Note: the PDK is modified. The flow below ran on IHP SG13G2 with a modified .lib file, in which the cells' delays, pin capacitances and power were randomly rescaled. The results are therefore not those of the original IHP SG13G2. The other PDK files (.lef, .gds, wire RC) are unchanged.

--- src/rtl/network_layer_tx.sv ---
// IPv4 transmit layer: builds the 20-byte header and its checksum, then streams
// transport payload words to the MAC behind a ready/valid handshake.
module network_layer_tx #(
   parameter int         MAX_PAYLOAD = 1480,
   parameter logic [2:0] DEF_FLAGS   = 3'b000
) (
   input  logic        clk,
   input  logic        rst_n,
   input  logic        tx_req,
   input  logic [15:0] payload_len,
   input  logic [15:0] packet_id_i,
   input  logic [7:0]  ttl_i,
   input  logic [7:0]  prot_type_i,
   input  logic [31:0] source_addr_i,
   input  logic [31:0] dest_addr_i,
   output logic        tx_busy,
   output logic        len_err_o,
   output logic        upper_rdy,
   input  logic        upper_op,
   input  logic        upper_op_end,
   input  logic [31:0] upper_data,
   output logic        send_op_st,
   output logic        send_op,
   output logic        send_op_end,
   output logic [31:0] send_data,
   input  logic        send_rdy,
   output logic [15:0] eth_type_o,
   output logic [15:0] checksum_o
);

   typedef enum logic [2:0] {IDLE, CALC, FOLD, HDR, DATA, PAD} state_t;

   state_t      state_q, state_d;
   logic [2:0]  idx_q, idx_d;
   logic [15:0] cnt_q, cnt_d;
   logic [19:0] acc_q, acc_d;
   logic [15:0] total_len_q, total_len_d;
   logic [15:0] nwords_q, nwords_d;
   logic [15:0] id_q, id_d;
   logic [7:0]  ttl_q, ttl_d;
   logic [7:0]  prot_q, prot_d;
   logic [31:0] src_q, src_d;
   logic [31:0] dst_q, dst_d;
   logic [15:0] checksum_q, checksum_d;
   logic        len_err_q, len_err_d;

   logic        len_ok;
   logic        last_word;
   logic [15:0] hdr_csum;
   logic [31:0] hdr_w;
   logic [16:0] nwords_sum;
   logic [16:0] fold1;
   logic [15:0] fold2;

   assign eth_type_o = 16'h0800;
   assign checksum_o = checksum_q;
   assign len_err_o  = len_err_q;
   assign tx_busy    = (state_q != IDLE);

   assign len_ok     = (payload_len != 16'd0) && (payload_len <= 16'(MAX_PAYLOAD));
   assign last_word  = ((cnt_q + 16'd1) == nwords_q);
   assign nwords_sum = {1'b0, payload_len} + 17'd3;
   assign fold1      = {1'b0, acc_q[15:0]} + {13'h0, acc_q[19:16]};
   assign fold2      = fold1[15:0] + {15'h0, fold1[16]};

   // The checksum field reads as zero while the sum is being accumulated.
   assign hdr_csum = (state_q == HDR) ? checksum_q : 16'h0000;

   always_comb begin
      hdr_w = 32'h0;
      case (idx_q)
         3'd0:    hdr_w = {4'h4, 4'h5, 8'h00, total_len_q};
         3'd1:    hdr_w = {id_q, DEF_FLAGS, 13'h0};
         3'd2:    hdr_w = {ttl_q, prot_q, hdr_csum};
         3'd3:    hdr_w = src_q;
         3'd4:    hdr_w = dst_q;
         default: hdr_w = 32'h0;
      endcase
   end

   always_ff @(posedge clk or negedge rst_n) begin
      if (!rst_n) begin
         state_q     <= IDLE;
         idx_q       <= 3'd0;
         cnt_q       <= 16'd0;
         acc_q       <= 20'd0;
         total_len_q <= 16'd0;
         nwords_q    <= 16'd0;
         id_q        <= 16'd0;
         ttl_q       <= 8'd0;
         prot_q      <= 8'd0;
         src_q       <= 32'd0;
         dst_q       <= 32'd0;
         checksum_q  <= 16'd0;
         len_err_q   <= 1'b0;
      end else begin
         state_q     <= state_d;
         idx_q       <= idx_d;
         cnt_q       <= cnt_d;
         acc_q       <= acc_d;
         total_len_q <= total_len_d;
         nwords_q    <= nwords_d;
         id_q        <= id_d;
         ttl_q       <= ttl_d;
         prot_q      <= prot_d;
         src_q       <= src_d;
         dst_q       <= dst_d;
         checksum_q  <= checksum_d;
         len_err_q   <= len_err_d;
      end
   end

   always_comb begin
      state_d     = state_q;
      idx_d       = idx_q;
      cnt_d       = cnt_q;
      acc_d       = acc_q;
      total_len_d = total_len_q;
      nwords_d    = nwords_q;
      id_d        = id_q;
      ttl_d       = ttl_q;
      prot_d      = prot_q;
      src_d       = src_q;
      dst_d       = dst_q;
      checksum_d  = checksum_q;
      len_err_d   = 1'b0;
      case (state_q)
         IDLE: begin
            if (tx_req) begin
               if (!len_ok) begin
                  len_err_d = 1'b1;
               end else begin
                  total_len_d = payload_len + 16'd20;
                  nwords_d    = 16'(nwords_sum >> 2);
                  id_d        = packet_id_i;
                  ttl_d       = ttl_i;
                  prot_d      = prot_type_i;
                  src_d       = source_addr_i;
                  dst_d       = dest_addr_i;
                  acc_d       = 20'd0;
                  idx_d       = 3'd0;
                  state_d     = CALC;
               end
            end
         end
         CALC: begin
            acc_d = acc_q + {4'h0, hdr_w[31:16]} + {4'h0, hdr_w[15:0]};
            if (idx_q == 3'd4) begin
               idx_d   = 3'd0;
               state_d = FOLD;
            end else begin
               idx_d = idx_q + 3'd1;
            end
         end
         FOLD: begin
            checksum_d = ~fold2;
            state_d    = HDR;
         end
         HDR: begin
            if (send_rdy) begin
               if (idx_q == 3'd4) begin
                  idx_d   = 3'd0;
                  cnt_d   = 16'd0;
                  state_d = DATA;
               end else begin
                  idx_d = idx_q + 3'd1;
               end
            end
         end
         DATA: begin
            if (upper_op && send_rdy) begin
               cnt_d = cnt_q + 16'd1;
               if (last_word) begin
                  state_d = IDLE;
               end else if (upper_op_end) begin
                  len_err_d = 1'b1;
                  state_d   = PAD;
               end
            end
         end
         PAD: begin
            if (send_rdy) begin
               cnt_d = cnt_q + 16'd1;
               if (last_word) state_d = IDLE;
            end
         end
         default: state_d = IDLE;
      endcase
   end

   // Payload words bypass all registers so the transport sees MAC backpressure directly.
   always_comb begin
      upper_rdy   = 1'b0;
      send_op     = 1'b0;
      send_op_st  = 1'b0;
      send_op_end = 1'b0;
      send_data   = 32'h0;
      case (state_q)
         HDR: begin
            send_op    = 1'b1;
            send_op_st = (idx_q == 3'd0);
            send_data  = hdr_w;
         end
         DATA: begin
            upper_rdy   = send_rdy;
            send_op     = upper_op;
            send_data   = upper_data;
            send_op_end = upper_op && last_word;
         end
         PAD: begin
            send_op     = 1'b1;
            send_op_end = last_word;
         end
         default: ;
      endcase
   end

endmodule

--- config.mk ---
export PLATFORM = ihp-sg13g2
export DESIGN_NAME = network_layer_tx
export DESIGN_NICKNAME = d
export VERILOG_FILES = /design/src/rtl/network_layer_tx.sv
export SDC_FILE = /design/constraint.sdc
export NUM_CORES = 1
export LEC_CHECK = 0
export BUFFER_PORTS_ARGS = -buffer_cell sg13g2_buf_4
export CORE_MARGIN = 20
export CORE_UTILIZATION = 30
export DETAILED_ROUTE_END_ITERATION = 16
export LIB_FILES = /design/modified/sg13g2_stdcell_typ_1p20V_25C.lib
export PLACE_DENSITY = 0.56
export SYNTH_ARGS = -nofsm -noshare
export SYNTH_HDL_FRONTEND = slang
export SYNTH_SLANG_ARGS = --single-unit
--- constraint.sdc ---
create_clock -name clk -period 4.31 [get_ports clk]
set_clock_uncertainty 0.1 [all_clocks]
set_input_delay 0.431 -clock clk [delete_from_list [all_inputs] [get_ports clk]]
set_output_delay 0.431 -clock clk [all_outputs]
set_load 0.02 [all_outputs]
--- ihp-sg13g2_excerpts/config.mk ---
# Some lines of ihp-sg13g2/config.mk
# The design's config.mk overrides what is set with ?=.
export DONT_USE_CELLS += \
sg13g2_lgcp_1 \
sg13g2_sighold \
sg13g2_slgcp_1 \
sg13g2_dfrbp_2
export CORE_MARGIN ?= 17.5
export PLACE_DENSITY ?= 0.65
export MIN_ROUTING_LAYER    ?= Metal2
export MAX_ROUTING_LAYER    ?= Metal5
--- ihp-sg13g2_excerpts/tech.lef ---
# Some lines of ihp-sg13g2/lef/sg13g2_tech.lef
LAYER Metal2
  TYPE ROUTING ;
  DIRECTION VERTICAL ;
  PITCH 0.48 ;
  WIDTH 0.20 ;
END Metal2
LAYER Metal3
  TYPE ROUTING ;
  DIRECTION HORIZONTAL ;
  PITCH 0.42 ;
  WIDTH 0.20 ;
END Metal3
LAYER Metal4
  TYPE ROUTING ;
  DIRECTION VERTICAL ;
  PITCH 0.48 ;
  WIDTH 0.20 ;
END Metal4
LAYER Metal5
  TYPE ROUTING ;
  DIRECTION HORIZONTAL ;
  PITCH 0.42 ;
  WIDTH 0.20 ;
END Metal5
# Some lines of ihp-sg13g2/lef/sg13g2_stdcell.lef
SITE CoreSite
  CLASS CORE ;
  SIZE 0.48 BY 3.78 ;
END CoreSite
--- ihp-sg13g2_excerpts/setRC.tcl ---
# Some lines of ihp-sg13g2/setRC.tcl
# kohm/um and pF/um, for estimates until the routed wires are extracted.
set_layer_rc -layer Metal2 -resistance 2.53519E-03 -capacitance 1.69121E-04
set_layer_rc -layer Metal3 -resistance 1.54329E-03 -capacitance 1.82832E-04
set_layer_rc -layer Metal4 -resistance 6.31424E-04 -capacitance 1.66454E-04
set_layer_rc -layer Metal5 -resistance 6.84051E-04 -capacitance 8.57431E-05
set_wire_rc -signal -resistance 2.07259E-03 -capacitance 1.73072E-04
set_wire_rc -clock -resistance 2.48603E-03 -capacitance 1.44812E-04
--- ihp-sg13g2_excerpts/modified/cells.lib ---
/* modified .lib: these are not the original PDK's values */
/* Excerpt of the modified library that the flow read. It holds, for a selection of cell families,
   the type with the most total area after synthesis of run 1. It also covers part of the worst
   setup path after synthesis of run 1. Delay tables are given for some arcs of that path, cut to
   the rows and columns near its slews and loads. Where several tables fit an arc's edges, the
   slowest sets its delay; tables that set no delay on this path are left out. The other tables are
   samples, cut to their first index points. Everything else is left out. */
/* /design/modified/sg13g2_stdcell_typ_1p20V_25C.lib (modified) */
library (sg13g2_stdcell_typ_1p20V_25C) {
  delay_model : table_lookup;
  capacitive_load_unit (1,pf);
  leakage_power_unit : "1pW";
  time_unit : "1ns";
  voltage_unit : "1V";
  nom_voltage : 1.2;
  power_lut_template (POWER_7x7ds1) {
    variable_1 : input_transition_time;
    variable_2 : total_output_net_capacitance;
  }
  lu_table_template (TIMING_DELAY_7x7ds1) {
    variable_1 : input_net_transition;
    variable_2 : total_output_net_capacitance;
  }
  power_lut_template (passive_POWER_7x1ds1) {
    variable_1 : input_transition_time;
  }
  cell (sg13g2_a21oi_1) {
    area : 9.072;
    cell_leakage_power : 247.27;
    pin (Y) {
      direction : "output";
      function : "!((A1*A2)+B1)";
      timing () {
        related_pin : "A2";
        timing_sense : negative_unate;
        timing_type : combinational;
        cell_fall (TIMING_DELAY_7x7ds1) {
          index_1 ("0.0186, 0.0966");
          index_2 ("0.001, 0.0234, 0.039");
          values ( \
            "0.0310457, 0.0981525, 0.1436", \
            "0.0514929, 0.124664, 0.170488" \
          );
        }
      }
    }
    pin (A1) {
      direction : "input";
      capacitance : 0.0046113;
    }
    pin (A2) {
      direction : "input";
      capacitance : 0.00466572;
    }
    pin (B1) {
      direction : "input";
      capacitance : 0.00440378;
    }
  }
  cell (sg13g2_and2_1) {
    area : 9.072;
    cell_leakage_power : 189.902;
    pin (X) {
      direction : "output";
      function : "(A*B)";
    }
    pin (A) {
      direction : "input";
      capacitance : 0.00358501;
    }
    pin (B) {
      direction : "input";
      capacitance : 0.00357593;
    }
  }
  cell (sg13g2_and3_1) {
    area : 12.7008;
    pin (X) {
      direction : "output";
      function : "(A*B*C)";
      timing () {
        related_pin : "C";
        timing_sense : positive_unate;
        timing_type : combinational;
        cell_rise (TIMING_DELAY_7x7ds1) {
          index_1 ("0.0186, 0.0966, 0.174");
          index_2 ("0.001, 0.0234");
          values ( \
            "0.0844321, 0.146226", \
            "0.10824, 0.170569", \
            "0.125279, 0.188803" \
          );
        }
      }
    }
    pin (A) {
      direction : "input";
      capacitance : 0.00357537;
    }
    pin (B) {
      direction : "input";
      capacitance : 0.00354532;
    }
    pin (C) {
      direction : "input";
      capacitance : 0.0035567;
    }
  }
  cell (sg13g2_buf_1) {
    area : 7.2576;
    cell_leakage_power : 309.991;
    pin (X) {
      direction : "output";
      function : "A";
    }
    pin (A) {
      direction : "input";
      capacitance : 0.00346299;
    }
  }
  cell (sg13g2_buf_2) {
    area : 9.072;
    pin (X) {
      direction : "output";
      function : "A";
      timing () {
        related_pin : "A";
        timing_sense : positive_unate;
        timing_type : combinational;
        cell_rise (TIMING_DELAY_7x7ds1) {
          index_1 ("0.0186, 0.0966, 0.174");
          index_2 ("0.001, 0.0468");
          values ( \
            "0.0364444, 0.0820313", \
            "0.0607805, 0.10707", \
            "0.0765265, 0.123779" \
          );
        }
      }
    }
    pin (A) {
      direction : "input";
      capacitance : 0.00400747;
    }
  }
  cell (sg13g2_dfrbpq_1) {
    area : 48.9888;
    cell_leakage_power : 673.881;
    pin (Q) {
      direction : "output";
      function : "IQ";
      timing () {
        related_pin : "CLK";
        timing_sense : non_unate;
        timing_type : rising_edge;
        cell_rise (TIMING_DELAY_7x7ds1) {
          index_1 ("0.0186, 0.0966, 0.174");
          index_2 ("0.0234, 0.039");
          values ( \
            "0.206047, 0.246331", \
            "0.241523, 0.281915", \
            "0.265283, 0.305664" \
          );
        }
      }
    }
    pin (CLK) {
      direction : "input";
      capacitance : 0.00384986;
      internal_power () {
        rise_power (passive_POWER_7x1ds1) {
          index_1 ("0.0186, 0.0966");
          values ( \
            "0.00751182, 0.00724914" \
          );
        }
      }
    }
    pin (D) {
      direction : "input";
      capacitance : 0.00197327;
    }
    pin (RESET_B) {
      direction : "input";
      capacitance : 0.00707046;
    }
    ff (IQ,IQN) {
      clear : "RESET_B'";
      clocked_on : "CLK";
      next_state : "D";
    }
  }
  cell (sg13g2_inv_1) {
    area : 5.4432;
    cell_leakage_power : 106.475;
    pin (Y) {
      direction : "output";
      function : "!(A)";
      timing () {
        related_pin : "A";
        timing_sense : negative_unate;
        timing_type : combinational;
        cell_rise (TIMING_DELAY_7x7ds1) {
          index_1 ("0.0186, 0.0966, 0.174");
          index_2 ("0.001, 0.0234");
          values ( \
            "0.0119275, 0.0492402", \
            "0.0231034, 0.0738798", \
            "0.0286864, 0.0933974" \
          );
        }
      }
    }
    pin (A) {
      direction : "input";
      capacitance : 0.00384238;
    }
  }
  cell (sg13g2_mux2_1) {
    area : 18.144;
    cell_leakage_power : 524.702;
    pin (X) {
      direction : "output";
      function : "(!S*A0)+(S*A1)";
      timing () {
        related_pin : "A0";
        timing_sense : positive_unate;
        timing_type : combinational;
        cell_rise (TIMING_DELAY_7x7ds1) {
          index_1 ("0.0186, 0.0966");
          index_2 ("0.001, 0.0234, 0.039");
          values ( \
            "0.06221, 0.117818, 0.152772", \
            "0.0901744, 0.146045, 0.181074" \
          );
        }
      }
      internal_power () {
        related_pin : "S";
        rise_power (POWER_7x7ds1) {
          index_1 ("0.0186, 0.0966, 0.174");
          index_2 ("0.001, 0.0234");
          values ( \
            "0.0103475, 0.0107814", \
            "0.0102434, 0.0106553", \
            "0.0102078, 0.010539" \
          );
        }
      }
    }
    pin (A0) {
      direction : "input";
      capacitance : 0.00372594;
    }
    pin (A1) {
      direction : "input";
      capacitance : 0.00386538;
    }
    pin (S) {
      direction : "input";
      capacitance : 0.00676742;
    }
  }
  cell (sg13g2_nand2_1) {
    area : 7.2576;
    cell_leakage_power : 157.616;
    pin (Y) {
      direction : "output";
      function : "!(A*B)";
    }
    pin (A) {
      direction : "input";
      capacitance : 0.0040403;
    }
    pin (B) {
      direction : "input";
      capacitance : 0.00416937;
    }
  }
  cell (sg13g2_nand3b_1) {
    area : 12.7008;
    pin (Y) {
      direction : "output";
      function : "!(!A_N*B*C)";
      timing () {
        related_pin : "B";
        timing_sense : negative_unate;
        timing_type : combinational;
        cell_fall (TIMING_DELAY_7x7ds1) {
          index_1 ("0.0186, 0.0966, 0.174");
          index_2 ("0.001, 0.0234, 0.039");
          values ( \
            "0.0359882, 0.123149, 0.182877", \
            "0.0518579, 0.144601, 0.204625", \
            "0.0627302, 0.164506, 0.225636" \
          );
        }
      }
    }
    pin (A_N) {
      direction : "input";
      capacitance : 0.00311158;
    }
    pin (B) {
      direction : "input";
      capacitance : 0.00416233;
    }
    pin (C) {
      direction : "input";
      capacitance : 0.00418578;
    }
  }
  cell (sg13g2_nor2_1) {
    area : 7.2576;
    cell_leakage_power : 111.117;
    pin (Y) {
      direction : "output";
      function : "!(A+B)";
    }
    pin (A) {
      direction : "input";
      capacitance : 0.00425695;
    }
    pin (B) {
      direction : "input";
      capacitance : 0.00408668;
    }
  }
  cell (sg13g2_nor4_1) {
    area : 10.8864;
    pin (Y) {
      direction : "output";
      function : "!(A+B+C+D)";
      timing () {
        related_pin : "D";
        timing_sense : negative_unate;
        timing_type : combinational;
        cell_rise (TIMING_DELAY_7x7ds1) {
          index_1 ("0.0186, 0.0966");
          index_2 ("0.001, 0.0234, 0.039");
          values ( \
            "0.040631, 0.19419, 0.298732", \
            "0.054572, 0.208711, 0.313742" \
          );
        }
      }
    }
    pin (A) {
      direction : "input";
      capacitance : 0.00418145;
    }
    pin (B) {
      direction : "input";
      capacitance : 0.0042042;
    }
    pin (C) {
      direction : "input";
      capacitance : 0.00416126;
    }
    pin (D) {
      direction : "input";
      capacitance : 0.00396563;
    }
  }
  cell (sg13g2_o21ai_1) {
    area : 9.072;
    cell_leakage_power : 240.616;
    pin (Y) {
      direction : "output";
      function : "!((A1+A2)*B1)";
      timing () {
        related_pin : "B1";
        timing_sense : negative_unate;
        timing_type : combinational;
        when : "(!A1 * A2)";
        cell_rise (TIMING_DELAY_7x7ds1) {
          index_1 ("0.0186, 0.0966");
          index_2 ("0.001, 0.0234");
          values ( \
            "0.01861, 0.0737427", \
            "0.0354943, 0.104552" \
          );
        }
      }
      internal_power () {
        related_pin : "B1";
        rise_power (POWER_7x7ds1) {
          index_1 ("0.0186, 0.0966");
          index_2 ("0.001, 0.0234");
          values ( \
            "0.00134639, 0.00175468", \
            "0.00122446, 0.00156704" \
          );
        }
      }
    }
    pin (A1) {
      direction : "input";
      capacitance : 0.00492246;
    }
    pin (A2) {
      direction : "input";
      capacitance : 0.00487728;
    }
    pin (B1) {
      direction : "input";
      capacitance : 0.00468606;
    }
  }
  cell (sg13g2_or3_1) {
    area : 12.7008;
    cell_leakage_power : 229.215;
    pin (X) {
      direction : "output";
      function : "(A+B+C)";
      timing () {
        related_pin : "A";
        timing_sense : positive_unate;
        timing_type : combinational;
        cell_rise (TIMING_DELAY_7x7ds1) {
          index_1 ("0.0186, 0.0966, 0.174");
          index_2 ("0.001, 0.0234, 0.039");
          values ( \
            "0.0561641, 0.115011, 0.153039", \
            "0.0917345, 0.150925, 0.188918", \
            "0.115918, 0.176058, 0.214018" \
          );
        }
      }
    }
    pin (A) {
      direction : "input";
      capacitance : 0.00282771;
    }
    pin (B) {
      direction : "input";
      capacitance : 0.00275512;
    }
    pin (C) {
      direction : "input";
      capacitance : 0.00261936;
    }
  }
  cell (sg13g2_tiehi) {
    area : 7.2576;
    cell_leakage_power : 114.39;
    pin (L_HI) {
      direction : "output";
      function : "1";
    }
  }
  cell (sg13g2_xnor2_1) {
    area : 14.5152;
    cell_leakage_power : 303.837;
    pin (Y) {
      direction : "output";
      function : "!(A^B)";
      timing () {
        related_pin : "A";
        timing_sense : non_unate;
        timing_type : combinational;
        cell_rise (TIMING_DELAY_7x7ds1) {
          index_1 ("0.0186, 0.0966");
          index_2 ("0.001, 0.0234");
          values ( \
            "0.0364454, 0.124898", \
            "0.0548983, 0.146451" \
          );
        }
      }
    }
    pin (A) {
      direction : "input";
      capacitance : 0.00803916;
    }
    pin (B) {
      direction : "input";
      capacitance : 0.00727628;
    }
  }
}
(results with the modified .lib)
Word level (Yosys, flattened, before mapping)

Cells that the tools add are included.

Add/subtract/negate cells: 8
Bitwise gates (word level): 1
Reduce and logical (&&, ||, !) cells: 16
Eq/ne operators: 19
Mux-type cells: 37
Order comparisons: 1

Operators with widths:

| cell                  | count |
|---|---|
| $pmux 32 s5           | 1 |
| $mux 16               | 5 |
| $pmux 32 s2           | 1 |
| $pmux 16 s3           | 1 |
| $mux 3                | 14 |
| $add 20x16->20        | 2 |
| $mux 20               | 2 |
| $pmux 20 s2           | 1 |
| $pmux 3 s6            | 1 |
| $add 16x2->17 const B | 1 |
| $add 16x4->17         | 1 |
| $add 16x1->16         | 1 |
| $add 16x1->16 const B | 1 |
| $add 16x5->16 const B | 1 |
| $eq 16x15->1          | 1 |
| $le 16x11->1 const B  | 1 |
| $not 16->16           | 1 |
| $reduce_bool 16->1    | 1 |
| $ne 2x2->1 const B    | 7 |
| $eq 3x2->1 const B    | 4 |
| $eq 3x3->1 const B    | 3 |
| $pmux 3 s3            | 1 |
| $reduce_and 9->1      | 1 |
| $reduce_bool 3->1     | 3 |
| 13 further kinds      | 26 |

Word-level logic and storage cells: 95
Register bits after elaboration: 186
Output and inout port bits: 70

Depth between registers and ports, before layout

Gate-level depths: netlist of run 1.

Depth after elaboration: 6
Gate-level depth with buffers: 21

Worst setup path after synthesis of run 1

OpenSTA, ideal clock, no wires.

Path kind: register to output
Start point: reg cnt_q[0]
End point: out send_op_end
Cell stages (with the launch flop): 16
Slack: 2161 ps
Data arrival time: 1618 ps
Cell sequence: dfrbpq_1 -> nand3_1 -> buf_2 -> nor4_2 -> and3_1 -> buf_2 -> and3_1 -> buf_1 -> and3_1 -> and2_1 -> buf_1 -> nand3b_1 -> o21ai_1 -> a21oi_1 -> nor4_1 -> and2_1

Longest elaborated chain between the ends: 4

Ends and longest elaborated chain:

| item                   | line | RTL |
|---|---|---|
| from (decl)            | 35   | `logic [15:0] cnt_q, cnt_d;` |
| from (signal assigned) | 99   | `cnt_q <= cnt_d;` |
| $add 16x1->16 (*)      | 61   | `assign last_word = ((cnt_q + 16'd1) == nwords_q);` |
| $eq 16x15->1 (*)       | 61   |  |
| $logic_and 1x1->1      | 208  | `send_op_end = upper_op && last_word;` |
| $pmux 1 s2 (*)         | 198  | `case (state_q)` |
| to (decl)              | 24   | `output logic send_op_end,` |

Every way passes the cells marked *; elsewhere a longest branch is shown, timed or not.

Worst setup path in the final report of run 1

Start point: reg cnt_q[1]
End point: out send_op_end

The elaborated chain is that of the path after synthesis.

The excerpt's cells in the synthesized netlist of run 1

Instances and area:

| cell             | count | area (um^2) |
|---|---|---|
| dfrbpq_1         | 186   | 9111.9 |
| mux2_1           | 124   | 2249.9 |
| o21ai_1          | 164   | 1487.8 |
| nand2_1          | 150   | 1088.6 |
| xnor2_1          | 65    | 943.5 |
| a21oi_1          | 73    | 662.3 |
| buf_1            | 87    | 631.4 |
| nor2_1           | 84    | 609.6 |
| and2_1           | 43    | 390.1 |
| inv_1            | 51    | 277.6 |
| and3_1           | 18    | 228.6 |
| nand3b_1         | 15    | 190.5 |
| buf_2            | 18    | 163.3 |
| nor4_1           | 13    | 141.5 |
| or3_1            | 7     | 88.9 |
| tiehi            | 1     | 7.3 |
| other types (23) | 266   | 3021.7 |
| total            | 1365  | 21294.5 |

Cell delays on the worst setup path before layout of run 1

OpenSTA, ideal clock, no wires.

Path kind: register to output
Clock arrival at the launching flip-flop: 0.0000 ns

Arcs:

| cell     | arc      | edges        | input transition (ns) | fanout | output load (pF) | arc delay (ns) |
|---|---|---|---|---|---|---|
| dfrbpq_1 | CLK -> Q | rise -> rise | 0.0000                | 7      | 0.0298           | 0.2141 |
| nand3_1  | A -> Y   | rise -> fall | 0.1197                | 1      | 0.0039           | 0.0604 |
| buf_2    | A -> X   | fall -> fall | 0.0473                | 8      | 0.0358           | 0.0790 |
| nor4_2   | C -> Y   | fall -> rise | 0.0432                | 7      | 0.0285           | 0.1506 |
| and3_1   | C -> X   | rise -> rise | 0.1689                | 1      | 0.0041           | 0.1329 |
| buf_2    | A -> X   | rise -> rise | 0.0317                | 7      | 0.0285           | 0.0679 |
| and3_1   | C -> X   | rise -> rise | 0.0446                | 1      | 0.0035           | 0.0993 |
| buf_1    | A -> X   | rise -> rise | 0.0300                | 7      | 0.0285           | 0.0874 |
| and3_1   | C -> X   | rise -> rise | 0.0806                | 4      | 0.0193           | 0.1541 |
| and2_1   | B -> X   | rise -> rise | 0.0778                | 1      | 0.0035           | 0.0837 |
| buf_1    | A -> X   | rise -> rise | 0.0251                | 6      | 0.0280           | 0.0852 |
| nand3b_1 | B -> Y   | rise -> fall | 0.0794                | 1      | 0.0046           | 0.0629 |
| o21ai_1  | B1 -> Y  | fall -> rise | 0.0452                | 1      | 0.0047           | 0.0344 |
| a21oi_1  | A2 -> Y  | rise -> fall | 0.0614                | 1      | 0.0038           | 0.0512 |
| nor4_1   | D -> Y   | fall -> rise | 0.0416                | 3      | 0.0113           | 0.1153 |
| and2_1   | A -> X   | rise -> rise | 0.1412                | 1      | 0.0200           | 0.1396 |

Data arrival time: 1.6180 ns
Data required time: 3.7790 ns
Slack: 2.1610 ns

(results with the modified .lib)
==> results of run 1 <==
==> routing by layer <==
metal | up-vias | share of wire
Metal3 | 259 | 0.44
Metal2 | 4823 | 0.52
Metal4 | 0 | 0.040
Metal1 | 5353 | -
Metal5 | - | 0
==> state kept, by name (all words and copies together), names as in the netlist, 15 cells and up <==
signal / cells
acc_q: 20
checksum_o: 16
cnt_q: 16
dst_q: 32
id_q: 16
nwords_q: 15
src_q: 32
total_len_q: 16
==> per-stage QoR <==
step	instances	setup slack (ns)
floorplan	1379	2.161
finish	1628	1.464
detailed placement	1573	1.518
global route	1628	1.239
global placement	1573	1.548
CTS	1628	1.379
==> worst max-delay path: cells and delay by family, from the launching register on <==
| kind | cells | cell delay [ns] |
|---|---|---|
| compound gates | 2 | 0.10 |
| buf+inv | 1 | 0.07 |
| flops | 1 | 0.26 |
| simple gates | 9 | 1.60 |
==> cell families (layout without fill, tap and decap cells) <==
group / after synthesis / count (layout) / share of synthesized area
and+or+nand+nor: 483 / 483 / 0.1995
AOI/OAI and AO/OA: 314 / 314 / 0.1465
DFF: 186 / 186 / 0.4279
buffers and inverters: 167 / 416 / 0.05913
muxes: 124 / 124 / 0.1057
xor gates and xnor gates: 89 / 89 / 0.06067
other: 2 / 16 / 0.0006816
==> cells in the final DEF, fill, tap and decap left out, types with 16 or more instances in the layout <==
cell type	instances
xor2_1	24
buf_4	203
nand2_1	150
mux2_1	124
a21o_1	21
buf_1	107
a221oi_1	20
o21ai_1	164
nand3_1	42
nor3_1	19
inv_1	51
buf_8	33
a21oi_1	73
nand2b_1	30
xnor2_1	65
buf_16	16
a22oi_1	30
and3_1	18
nor2b_1	26
and2_1	43
dfrbpq_1	186
nor2_1	84
==> final cells by class <==
class / count / area (um2) / area share
repair buffers: 310 / 3723 / 0.1449
clock buffers: 55 / 1559 / 0.06065
multi-input cells: 1010 / 10910 / 0.4246
inverters: 51 / 277.6 / 0.01080
flip-flops and latches: 186 / 9112 / 0.3546
tie cells: 16 / 116.1 / 0.004519
==> worst max path at each step <==
stage / slack [ns] / to / from / cells past startpoint
3_5_place_dp: 1.52 / acc_q[19] / idx_q[1] / 20
2_1_floorplan: 2.16 / send_op_end / cnt_q[0] / 15
5_1_grt: 1.24 / send_op_end / cnt_q[1] / 12
4_1_cts: 1.38 / send_op_end / cnt_q[1] / 12
6_report: 1.46 / send_op_end / cnt_q[1] / 12
3_3_place_gp: 1.55 / acc_q[19] / state_q[1] / 15
==> report_power, final <==
part	switching, mW	internal, mW	total, mW
registers	0.345	2.03	2.37
logic	1.68	0.950	2.63
clock network	0.723	0.973	1.70
total	2.75	3.95	6.71
==> run summary, run 1 <==
The Metal4 routed wirelength came out at about 2300 um. In the global route stage, Metal2 resource usage came out at 0.1913. The via count is about 10000. The first TritonRoute pass finished after 5 iterations.

Ranked by total cell area, the synthesized netlist is headed by dfrbpq_1 43%, mux2_1 11%, o21ai_1 7.0%, nand2_1 5.1%, xnor2_1 4.4%. The clock passes through at most 3 buffers. Measured on the finished design, the core utilization comes to 0.3705. Max-cap violations in this run came to 0. The Metal3 wire length came out at 24720 um. The run finished, with violations left.

STA classifies the critical path startpoint as a flip-flop. The overall global routing resource usage is 0.07766. The initial utilization of the core area, before any placement, comes to 0.3070. The depth of the CTS H-tree is 5. The final count of hold timing violations came to 0. The power consumption is about 6.7 mW.

Synthesis inferred ~190 register bits. The global routing stage identified its most utilized layer as Metal2. The actual transition at the worst max-transition pin came out at between 0.7 and 0.8 ns. The checks that failed: fanout limit.

For this run, the leading register cell type out of synthesis is dfrbpq_1. The share of the synthesized area in the top cell type is 0.4279. Of all cell types, the one taking the most synthesized area is dfrbpq_1. The fmax came out at 351.4 MHz. The die outline area came out at roughly 94000 um2. Along the worst hold path, the cell count comes to 1.

The area added between synthesis and finish came out at 20.67%. Summing all placed instances gives a cell area of between 20000 and 25000 um2. The number of max-fanout violations in the final report is 1. between 200 and 250 I/O pins were placed. The endpoint of the worst hold path is total_len_q[11]. The worst voltage drop across the vdd grid came out at roughly 4.6 mV. The average instance in the mapped netlist occupies around 16 um2. The total leakage power came out at around 5700 nW. The final routed wire length divided by cell count is between 30 and 40 um. The post-route antenna net violation count is 0. The floorplan has about 70 rows. The power density over cell area came out at 261.0 nW/um2.

The start-to-end type of the worst setup path is reg2out. The worst hold path begins at total_len_q[11]. The fraction of final layout cells sized beyond drive strength 1 came out at 0.1683. The critical path goes through nand3_1 -> nor4_2 -> and3_1 -> and3_1 -> and3_1 -> and2_1 -> nand3b_1 -> o21ai_1 -> a21oi_1 -> nor4_1 -> and2_1 -> buf_4. For this block, the routed nets add up to about 56000 um of wire. The HPWL reported at the end of detailed placement is around 47000 um.

The wire length of the first global-routing pass came out at about 82000 um. For this run, design rule violations remaining after detail routing come to 0. The TritonCTS buffer count came out at 49. Synthesis produced 1365 cells. The cell area after layout came out at about 26000 um2. The tightest hold margin came out at 0.1531 ns. The final setup violation count is 0. The core box area is about 69000 um2. The total setup buffers inserted after CTS is 0. For this run, the register share of the synthesized area comes to 0.4279. The die extent in y came out at 306.4 um. Clock-pin slew was measured on the worst setup and hold paths at ~0.020 ns. At the worst endpoint, the arrival time is approximately 2.3 ns.

The via density per instance is 6.410. Counting distinct cell types in the post-synthesis netlist gives 39. The combined area of all synthesized cells came out at 21300 um2. The slowest cell on the critical path is dfrbpq_1. The min-delay analysis places its worst path in the category reg2reg. The number of pins exceeding their max-slew limit in the final report came out at 0. In this run the critical register-to-register path is launched from state_q[1]. The residual overflow from global routing came out at 0. Dividing the final minimum period by the clock period gives 0.6603.

Setup repair after global routing left no endpoint under its margin. The setup slack on the worst flop-to-flop path came out at ~1.5 ns. The leading cell type by number of instances after synthesis is dfrbpq_1. Routability-driven placement finished with a final weighted congestion of approximately 0.57.

The number of buffers added to fix hold violations after cts came out at 0. The number of fillers in the final layout came out at 4388. The Metal2 wire length came out at ~30000 um. The global routing Metal3 resource utilization is 0.1230. The pin count of the biggest net entering global routing is 17.

The root buffer cell chosen for the clock tree is buf_8. The width of the chip is 306.4 um. The via count of the first global-routing pass is approximately 11000. For this design, the sink count on the clock tree is 186. The initial antenna violation count came out at 0.

The net count reported at finish is approximately 1800. The worst path required time came out at 3.78 ns. The clock insertion delay at the later pin of the skew report is approximately 0.28 ns. The number of port buffers came out at 203. For this run, the number of Yosys warnings is 1. For this run, the slowest stage of the critical path takes 0.26 ns. TritonCTS built the clock tree. The design received a total of 0 well taps at floorplan. The starting DRC count in detailed routing came out at 721.

The path depth of the worst reg2reg path came out at 15. The final total negative setup slack is 0 ns. The shortest period the worst path allows is about 2.8 ns. STA classifies the critical path endpoint as a primary output. The largest fanout of any net on the critical path is 8. Headroom to the max-slew limit came out at 0.7145. The antenna diode count came out at 0.

The critical path's most frequent cell is and3_1. Ranked by instance count, the synthesized netlist is headed by 186 x dfrbpq_1, 164 x o21ai_1, 150 x nand2_1, 124 x mux2_1, 87 x buf_1. In this run the critical register-to-register path is captured at acc_q[19]. The post-cts repair resize count is 0.

For this run, global-route usage on Metal4 was measured as 0.003645.
No activity file was read; power rests on OpenSTA's default activity.
==> run 2, diff against run 1 <==
clock period = 2.8 ns   (was 4.31 ns; I/O delays follow)
(results with the modified .lib)
==> run 2 against run 1 <==
  * The flow still finishes with violations (fanout limit)
  * Final cell count up 4.5%
  * Clock power up 54%
  * Count of clock-buffer cells in the layout unchanged
  * Non-clock buffer count up 74
  * Via count up 4.2%
  * Highest routed layer is now Metal5
==> run summary, run 2 (synthesized netlist as in run 1, its figures left out) <==
The number of DRC violations after detailed routing is 0 (unchanged). The worst slew slack as a fraction of its limit is 0.8371 (was 0.7145). The net count reported at finish came to 1848 (was 1774). Cells along the critical path: buf_1 -> buf_1 -> buf_2 -> nand2b_1 -> a21oi_1 -> a221oi_1 -> mux2_1 -> or4_1 -> a21o_1 -> a22oi_1 -> nand4_1 -> a22oi_1 -> and2_2 -> a221oi_1 -> nand3_1 -> a21o_2 -> nand4_1 -> mux2_1 (was nand3_1 -> nor4_2 -> and3_1 -> and3_1 -> and3_1 -> and2_1 -> nand3b_1 -> o21ai_1 -> a21oi_1 -> nor4_1 -> and2_1 -> buf_4).

Unrepaired setup endpoints after global routing: false (unchanged). The effective utilization at floorplan is 0.3070 (unchanged). The pin count of the biggest net entering global routing is 17 (unchanged).

The power consumption came out at 10.44 mW (was 6.706 mW). The clock slew seen by the registers of the worst setup and hold paths is 0.02 ns (about the same). The post-route antenna net violation count is 0 (unchanged). The Metal2 wire length is 29630 um (was 29430 um).

The area added between synthesis and finish came out at 25.21% (was 20.67%). The largest fanout of any net on the critical path is 8 (unchanged). The share of the cycle needed by the critical path after routing came out at 0.9338. The via count of the first global-routing pass is 11120 (was 10640). The path depth of the worst reg2reg path came to 18 (was 15). The TritonCTS clock tree was done (unchanged). The path class of the lowest-slack min-delay path is in2reg (was reg2reg). The slowest cell on the critical path is a221oi_1 (was dfrbpq_1).

The die extent in y is 306.4 um (unchanged). The Metal4 routed wirelength is 2872 um (was 2255 um). The final weighted congestion in routability-driven placement is 0.5658 (was 0.5705). The via density per instance came out at 6.388 (was 6.410). The endpoint type of the worst setup path was a flip-flop (was primary output). The HPWL reported at the end of detailed placement came to 48580 um (was 47330 um). Derived from the worst setup path, the maximum achievable clock frequency is 382.5 MHz.

The total number of clock tree sinks is 186 (unchanged). The start-to-end type of the worst setup path is reg2reg (was reg2out). The clock insertion delay at the later pin of the skew report was 0.28 ns (about the same). The inserted tap cell count is 0 (unchanged). The fraction of final layout cells sized beyond drive strength 1 is 0.1675 (was 0.1683). The final count of hold timing violations came out at 0 (unchanged).

The initial antenna violation count is 0 (unchanged). The antenna diode count came out at 0 (unchanged). The reg-to-reg endpoint is acc_q[19] (unchanged). The shortest period the worst path allows is between 2 and 3 ns. The depth of the CTS H-tree came out at 5 (unchanged). The wire length of the first global-routing pass was 84310 um (was 81670 um). Outcome: finished, violations left (unchanged). The proportion of power drawn by the clock network came to 0.251 (was 0.254). Biggest regs: dst_q (32), src_q (32), acc_q (20) (unchanged). The number of port buffers came out at 203 (unchanged). The total leakage power is 5673 nW (was 5729 nW). The startpoint of the most critical register-to-register path is idx_q[2] (was state_q[1]). The number of core rows came to 69 (unchanged).

The sequential cell fraction of total power was 0.354 (about the same). The final routed wire length divided by cell count came out at 34.24 um (was 34.64 um). The power share of the combinational group is 0.395 (was 0.392). The number of max-fanout violations in the final report came out at 1 (unchanged).

Violations in the final reports: fanout limit (unchanged). The overall global routing resource usage came out at 0.08017 (was 0.07766). The power density over cell area is 391.6 nW/um2 (was 261.0 nW/um2). The top-level I/O count came out at 220 (unchanged).

The setup slack on the worst flop-to-flop path is 0.19 ns (was 1.48 ns). The width of the chip came out at 306.4 um (unchanged). The switching part of the total power is 0.4117 (was 0.4098). The via count is 10870 (was 10440). The starting DRC count in detailed routing was 512 (was 721). The first-pass iteration count of the detailed router is 5 (unchanged). The internal power summed over all cells came out at 6.137 mW (was 3.952 mW). The worst path required time came out at 2.87 ns (was 3.78 ns).

The TritonCTS buffer count came out at 49 (unchanged). The max-capacitance violation count is 0 (unchanged). The number of pins exceeding their max-slew limit in the final report came out at 0 (unchanged). The root buffer cell is buf_8 (unchanged). The number of buffers between clock root and the deepest sink is 3 (unchanged). The sum of routed wire length over all layers is 58280 um (was 56400 um). The endpoint of the worst hold path is total_len_q[2] (was total_len_q[11]).

The cell depth of the worst min-delay path is 2 (was 1). The worst voltage drop across the vdd grid came to 14.60 mV (was 4.639 mV). The core box area is 69360 um2 (unchanged).

The final setup violation count came to 0 (unchanged). The net switching power came out at 4.298 mW (was 2.748 mW). The Metal3 wire length was 25710 um (was 24720 um).

The die outline area is 93900 um2 (unchanged). The data arrival time of the worst path is 2.69 ns (was 2.31 ns). The actual transition at the worst max-transition pin came out at 0.4085 ns (was 0.7159 ns). The residual overflow from global routing is 0 (unchanged). The element type at the critical path start is a flip-flop (unchanged). The launch instance of the worst min-delay path is payload_len[2] (was total_len_q[11]). The delay of the slowest cell on the worst path is 0.24 ns (was 0.26 ns). The commonest non-fill, non-tap cell in the layout was buf_4 (unchanged). Commonest cells after routing, fill and taps aside: 205 x buf_4, 186 x dfrbpq_1, 164 x o21ai_1 (was 203 x buf_4, 186 x dfrbpq_1, 164 x o21ai_1). The final total negative setup slack came out at 0 ns (unchanged).
-- run 2: cell types whose count changed in the layout (fill, tap and decap cells not counted) --
cell,change
buf_1,+19
dlygate4sd3_1,+44
buf_4,+2
buf_2,+9
-- run 2: area by class of cell --
type | instances | area (um2)
inverter | 51 | 277.6
timing repair buffer | 384 | 4690
tie | 16 | 116.1
fill | 4316 | 42690
sequential | 186 | 9112
clock buffer | 55 | 1559
multi-input combinational | 1010 | 10910
-- run 2: how the worst max path moves through the flow --
stage	depth (start not counted)	from	to	slack [ns]
floorplan	20	idx_q[0]	acc_q[19]	0.68
global placement	18	idx_q[2]	acc_q[19]	0.26
detailed placement	18	idx_q[2]	acc_q[19]	0.21
CTS	12	cnt_q[1]	send_op_end	0.02
global route	18	idx_q[2]	acc_q[19]	0.04
finish	18	idx_q[2]	acc_q[19]	0.19
-- run 2: per-stage QoR --
step	setup slack (ns)	hold WS (ns)	utilization	instances	cell area (um2)
floorplan	0.6839	0.1346	-	1379	21400
global placement	0.2635	0.1462	0.3513	1601	24370
detailed placement	0.2057	0.1472	0.3513	1601	24370
CTS	0.01999	0.001851	0.3745	1659	25970
global route	0.04010	0.0009961	0.3845	1702	26660
finish	0.1854	0.04814	0.3845	1702	26660
-- run 2: timing repair --
action | in CTS | in global routing
gates resized for setup | 0 | 0
endpoints found under the setup margin | 0 | 1
hold endpoints to repair | 2 | 41
hold buffers | 3 | 41
setup buffers | 0 | 2
-- run 2: metal layers --
| metal | global-route usage | share of wire |
|---|---|---|
| Metal3 | 0.1289 | 0.44 |
| Metal4 | 0.005423 | 0.049 |
| Metal2 | 0.1934 | 0.51 |
| Metal5 | 0 | 0.0011 |
-- run 2: critical path: cells and delay by family, from the launching register on --
| family | cells | cell delay [ns] |
|---|---|---|
| buffers and inverters | 3 | 0.33 |
| muxes | 2 | 0.31 |
| AOI/OAI and AO/OA | 7 | 0.88 |
| and+or+nand+nor | 6 | 0.67 |
| DFF | 1 | 0.22 |
-- run 2: power by group through the flow --
stage                     Sequential, mW  Clock [mW]  Combinational, mW
after floorplan                     3.46           0               3.04
after global placement              3.71           0               4.01
after detailed placement            3.71           0               4.05
after CTS                           3.70        2.65               4.08
after global routing                3.77        2.75               4.51
final                               3.69        2.62               4.13
==> run 3, diff against run 2 <==
clock period = 2.5 ns   (was 2.8 ns; I/O delays follow)
(results with the modified .lib)
==> run 3 against run 2 <==
  * The flow still finishes with violations (fanout limit)
  * Wire length up 0.64%
  * Sequential cell count is the same
  * Via count rose by 3.4%
  * Sequential share of layout area shrank 1.1 points
  * Maximum frequency up 11%
  * Clock power increased by 13%
  * Critical endpoint unchanged
  * Design area up 3.5%
  * Hold slack worse by 0.025 ns
  * Worst setup slack got worse by 0.037 ns
==> run summary, run 3 (synthesized netlist as in run 1, its figures left out) <==
Outcome: finished, violations left (unchanged). Violations in the final reports: fanout limit (unchanged). The via count came out at 11240 (was 10870). The total area of sequential cells came out at 9116 um2 (was 9112 um2). The depth of the CTS H-tree is 5 (unchanged). The number of port buffers is 203 (unchanged). The net count reported at finish is 1924 (was 1848). The starting DRC count in detailed routing came out at 699 (was 512). The total number of clock tree sinks came out at 186 (unchanged). The max-capacitance violation count came out at 0 (unchanged).

The commonest non-fill, non-tap cell in the layout was buf_4 (unchanged). The total leakage power is 5601 nW (was 5673 nW). The clock insertion delay at the later pin of the skew report came out at 0.28 ns (about the same).

The path depth of the worst reg2reg path came to 16 (was 18). The number of DRC violations after detailed routing came to 0 (unchanged). The final setup violation count was 0 (unchanged). The initial antenna violation count came to 0 (unchanged). The startpoint of the most critical register-to-register path was idx_q[0] (was idx_q[2]).

The number of core rows came out at 69 (unchanged). The setup slack on the worst flop-to-flop path is 0.15 ns (was 0.19 ns). The launch instance of the worst min-delay path is packet_id_i[3] (was payload_len[2]). The width of the chip came out at 306.4 um (unchanged). The slowest cell on the critical path is dfrbpq_1 (was a221oi_1). The overall global routing resource usage came out at 0.07970 (was 0.08017). The fraction of final layout cells sized beyond drive strength 1 is 0.1682 (was 0.1675). The endpoint of the worst hold path was id_q[3] (was total_len_q[2]). The number of buffers between clock root and the deepest sink was 3 (unchanged). The wire length of the first global-routing pass is 84660 um (was 84310 um). The final count of hold timing violations is 0 (unchanged). The residual overflow from global routing came out at 0 (unchanged). The delay of the slowest cell on the worst path came out at 0.26 ns (was 0.24 ns). Biggest regs: dst_q (32), src_q (32), acc_q (20) (unchanged). Unrepaired setup endpoints after global routing: false (unchanged). The number of fillers in the final layout came out at 4284 (was 4316). The pin count of the biggest net entering global routing came out at 17 (unchanged). The TritonCTS clock tree is done (unchanged). The power consumption came to 11.90 mW (was 10.44 mW). The TritonCTS buffer count came out at 49 (unchanged). The critical path's top delay family is simple AND/OR/NAND/NOR gates (was compound AO/OA/AOI/OAI gates). The reg-to-reg endpoint is acc_q[19] (unchanged). The antenna diode count came out at 0 (unchanged). The start-to-end type of the worst setup path is reg2reg (unchanged). The top-level I/O count is 220 (unchanged).

The worst voltage drop across the vdd grid is 11.19 mV (was 14.60 mV). The via density per instance came out at 6.323 (was 6.388). The data arrival time of the worst path was 2.43 ns (was 2.69 ns). The share of the cycle needed by the critical path after routing is 0.9406 (was 0.9338). The worst slew slack as a fraction of its limit is 0.8333 (was 0.8371). The HPWL reported at the end of detailed placement came out at 48380 um (was 48580 um). The final total negative setup slack came to 0 ns (unchanged). The via count of the first global-routing pass is 11200 (was 11120). The number of buffers and inverters on the critical path is 1 (was 3). The footprint of the multi-input gates was 10920 um2 (was 10910 um2). The power density over cell area came out at 431.0 nW/um2 (was 391.6 nW/um2). The final routed wire length divided by cell count is 32.99 um (was 34.24 um). The worst path required time came out at 2.57 ns (was 2.87 ns).

The path class of the lowest-slack min-delay path is in2reg (unchanged). Commonest cells after routing, fill and taps aside: 208 x buf_4, 184 x dfrbpq_1, 164 x o21ai_1 (was 205 x buf_4, 186 x dfrbpq_1, 164 x o21ai_1). The post-route antenna net violation count is 0 (unchanged). The actual transition at the worst max-transition pin was 0.4179 ns (was 0.4085 ns).

The die outline area is 93900 um2 (unchanged). The inserted tap cell count came out at 0 (unchanged). The area added between synthesis and finish is 29.60% (was 25.21%). The cell depth of the worst min-delay path is 2 (unchanged). The endpoint type of the worst setup path is a flip-flop (unchanged). The shortest period the worst path allows came out at 2.352 ns (was 2.615 ns).

The number of max-fanout violations in the final report is 1 (unchanged). The first-pass iteration count of the detailed router is 5 (unchanged). The die extent in y is 306.4 um (unchanged).

The largest fanout of any net on the critical path is 8 (unchanged). The core box area is 69360 um2 (unchanged). The sum of routed wire length over all layers was 58650 um (was 58280 um).

The number of pins exceeding their max-slew limit in the final report is 0 (unchanged). Cells along the critical path: nor2b_2 -> and2_1 -> buf_1 -> a221oi_1 -> xnor2_1 -> xnor2_1 -> o21ai_1 -> nand3_1 -> a21oi_2 -> and2_1 -> a21oi_1 -> nor4_1 -> nand3_1 -> a21o_2 -> nand4_1 -> mux2_1 (was buf_1 -> buf_1 -> buf_2 -> nand2b_1 -> a21oi_1 -> a221oi_1 -> mux2_1 -> or4_1 -> a21o_1 -> a22oi_1 -> nand4_1 -> a22oi_1 -> and2_2 -> a221oi_1 -> nand3_1 -> a21o_2 -> nand4_1 -> mux2_1). The element type at the critical path start is a flip-flop (unchanged). The clock slew seen by the registers of the worst setup and hold paths is 0.02 ns (about the same). The root buffer cell is buf_8 (unchanged).

The effective utilization at floorplan came to 0.3070 (unchanged). The final weighted congestion in routability-driven placement was 0.5684 (was 0.5658). The fmax came out at 425.3 MHz (was 382.5 MHz).

The final design utilization came out at 0.3979 (was 0.3845).
==> run 3: metrics by stage <==
| stage | hold slack (ns) | area, um2 | std cells | worst slack, ns |
|---|---|---|---|---|
| detailed placement | 0.1490 | 24620 | 1632 | 0.09209 |
| CTS | 0.0001945 | 26920 | 1732 | 0.03479 |
| global placement | 0.1448 | 24620 | 1632 | 0.1580 |
| global route | 0.001056 | 27600 | 1778 | 0.007510 |
| finish | 0.02328 | 27600 | 1778 | 0.1484 |
| floorplan | 0.1346 | 21400 | 1379 | 0.3839 |
==> run 3: report_power, final <==
group          switching [mW]  internal, mW  total [mW]
Clock                    1.27          1.68        2.95
Combinational            3.02          1.82        4.85
Sequential              0.599          3.50        4.10
Total                    4.89          7.00        11.9
==> run 3: routing by layer <==
layer | GRT usage | vias to the layer above | wire (um)
Metal2 | 0.1972 | 5267 | 30880
Metal4 | 0.004694 | 5 | 2464
Metal3 | 0.1248 | 319 | 25260
Metal1 | - | 5651 | -
Metal5 | 0 | - | 48
==> run 3: repair_timing <==
item | 4_1_cts | 5_1_grt
gates resized for setup | 2 | 6
pin swaps | 0 | 5
endpoints found under the setup margin | 1 | 7
endpoints found under the hold margin | 44 | 36
hold buffers | 45 | 36
setup buffers | 0 | 10
==> run 3: worst reg2reg max path: cells and delay by family (launching register included) <==
family                    cells  stage delay [ns]
DFF                           1             0.26
buffers and inverters         1             0.15
muxes                         1             0.13
and+or+nand+nor               7             0.85
AOI/OAI and AO/OA             5             0.49
xor gates and xnor gates      2             0.28
==> run 3: cell type report <==
class / instances / share of cell area
Multi-Input combinational cell: 1010 / 0.3958
Sequential cell: 186 / 0.3303
Timing Repair Buffer: 460 / 0.2031
Clock buffer: 55 / 0.05647
Inverter: 51 / 0.01006
Tie cell: 16 / 0.004207
==> run 3: worst max path at each step <==
stage                  start     endpoint  slack, ns  cells after the start
finish              idx_q[0]    acc_q[19]       0.15                     16
global route        idx_q[0]    acc_q[19]      0.008                     16
floorplan           idx_q[0]    acc_q[19]       0.38                     20
global placement    idx_q[2]    acc_q[19]       0.16                     18
detailed placement  idx_q[0]    acc_q[19]       0.09                     16
CTS                 cnt_q[1]  send_op_end       0.03                     12
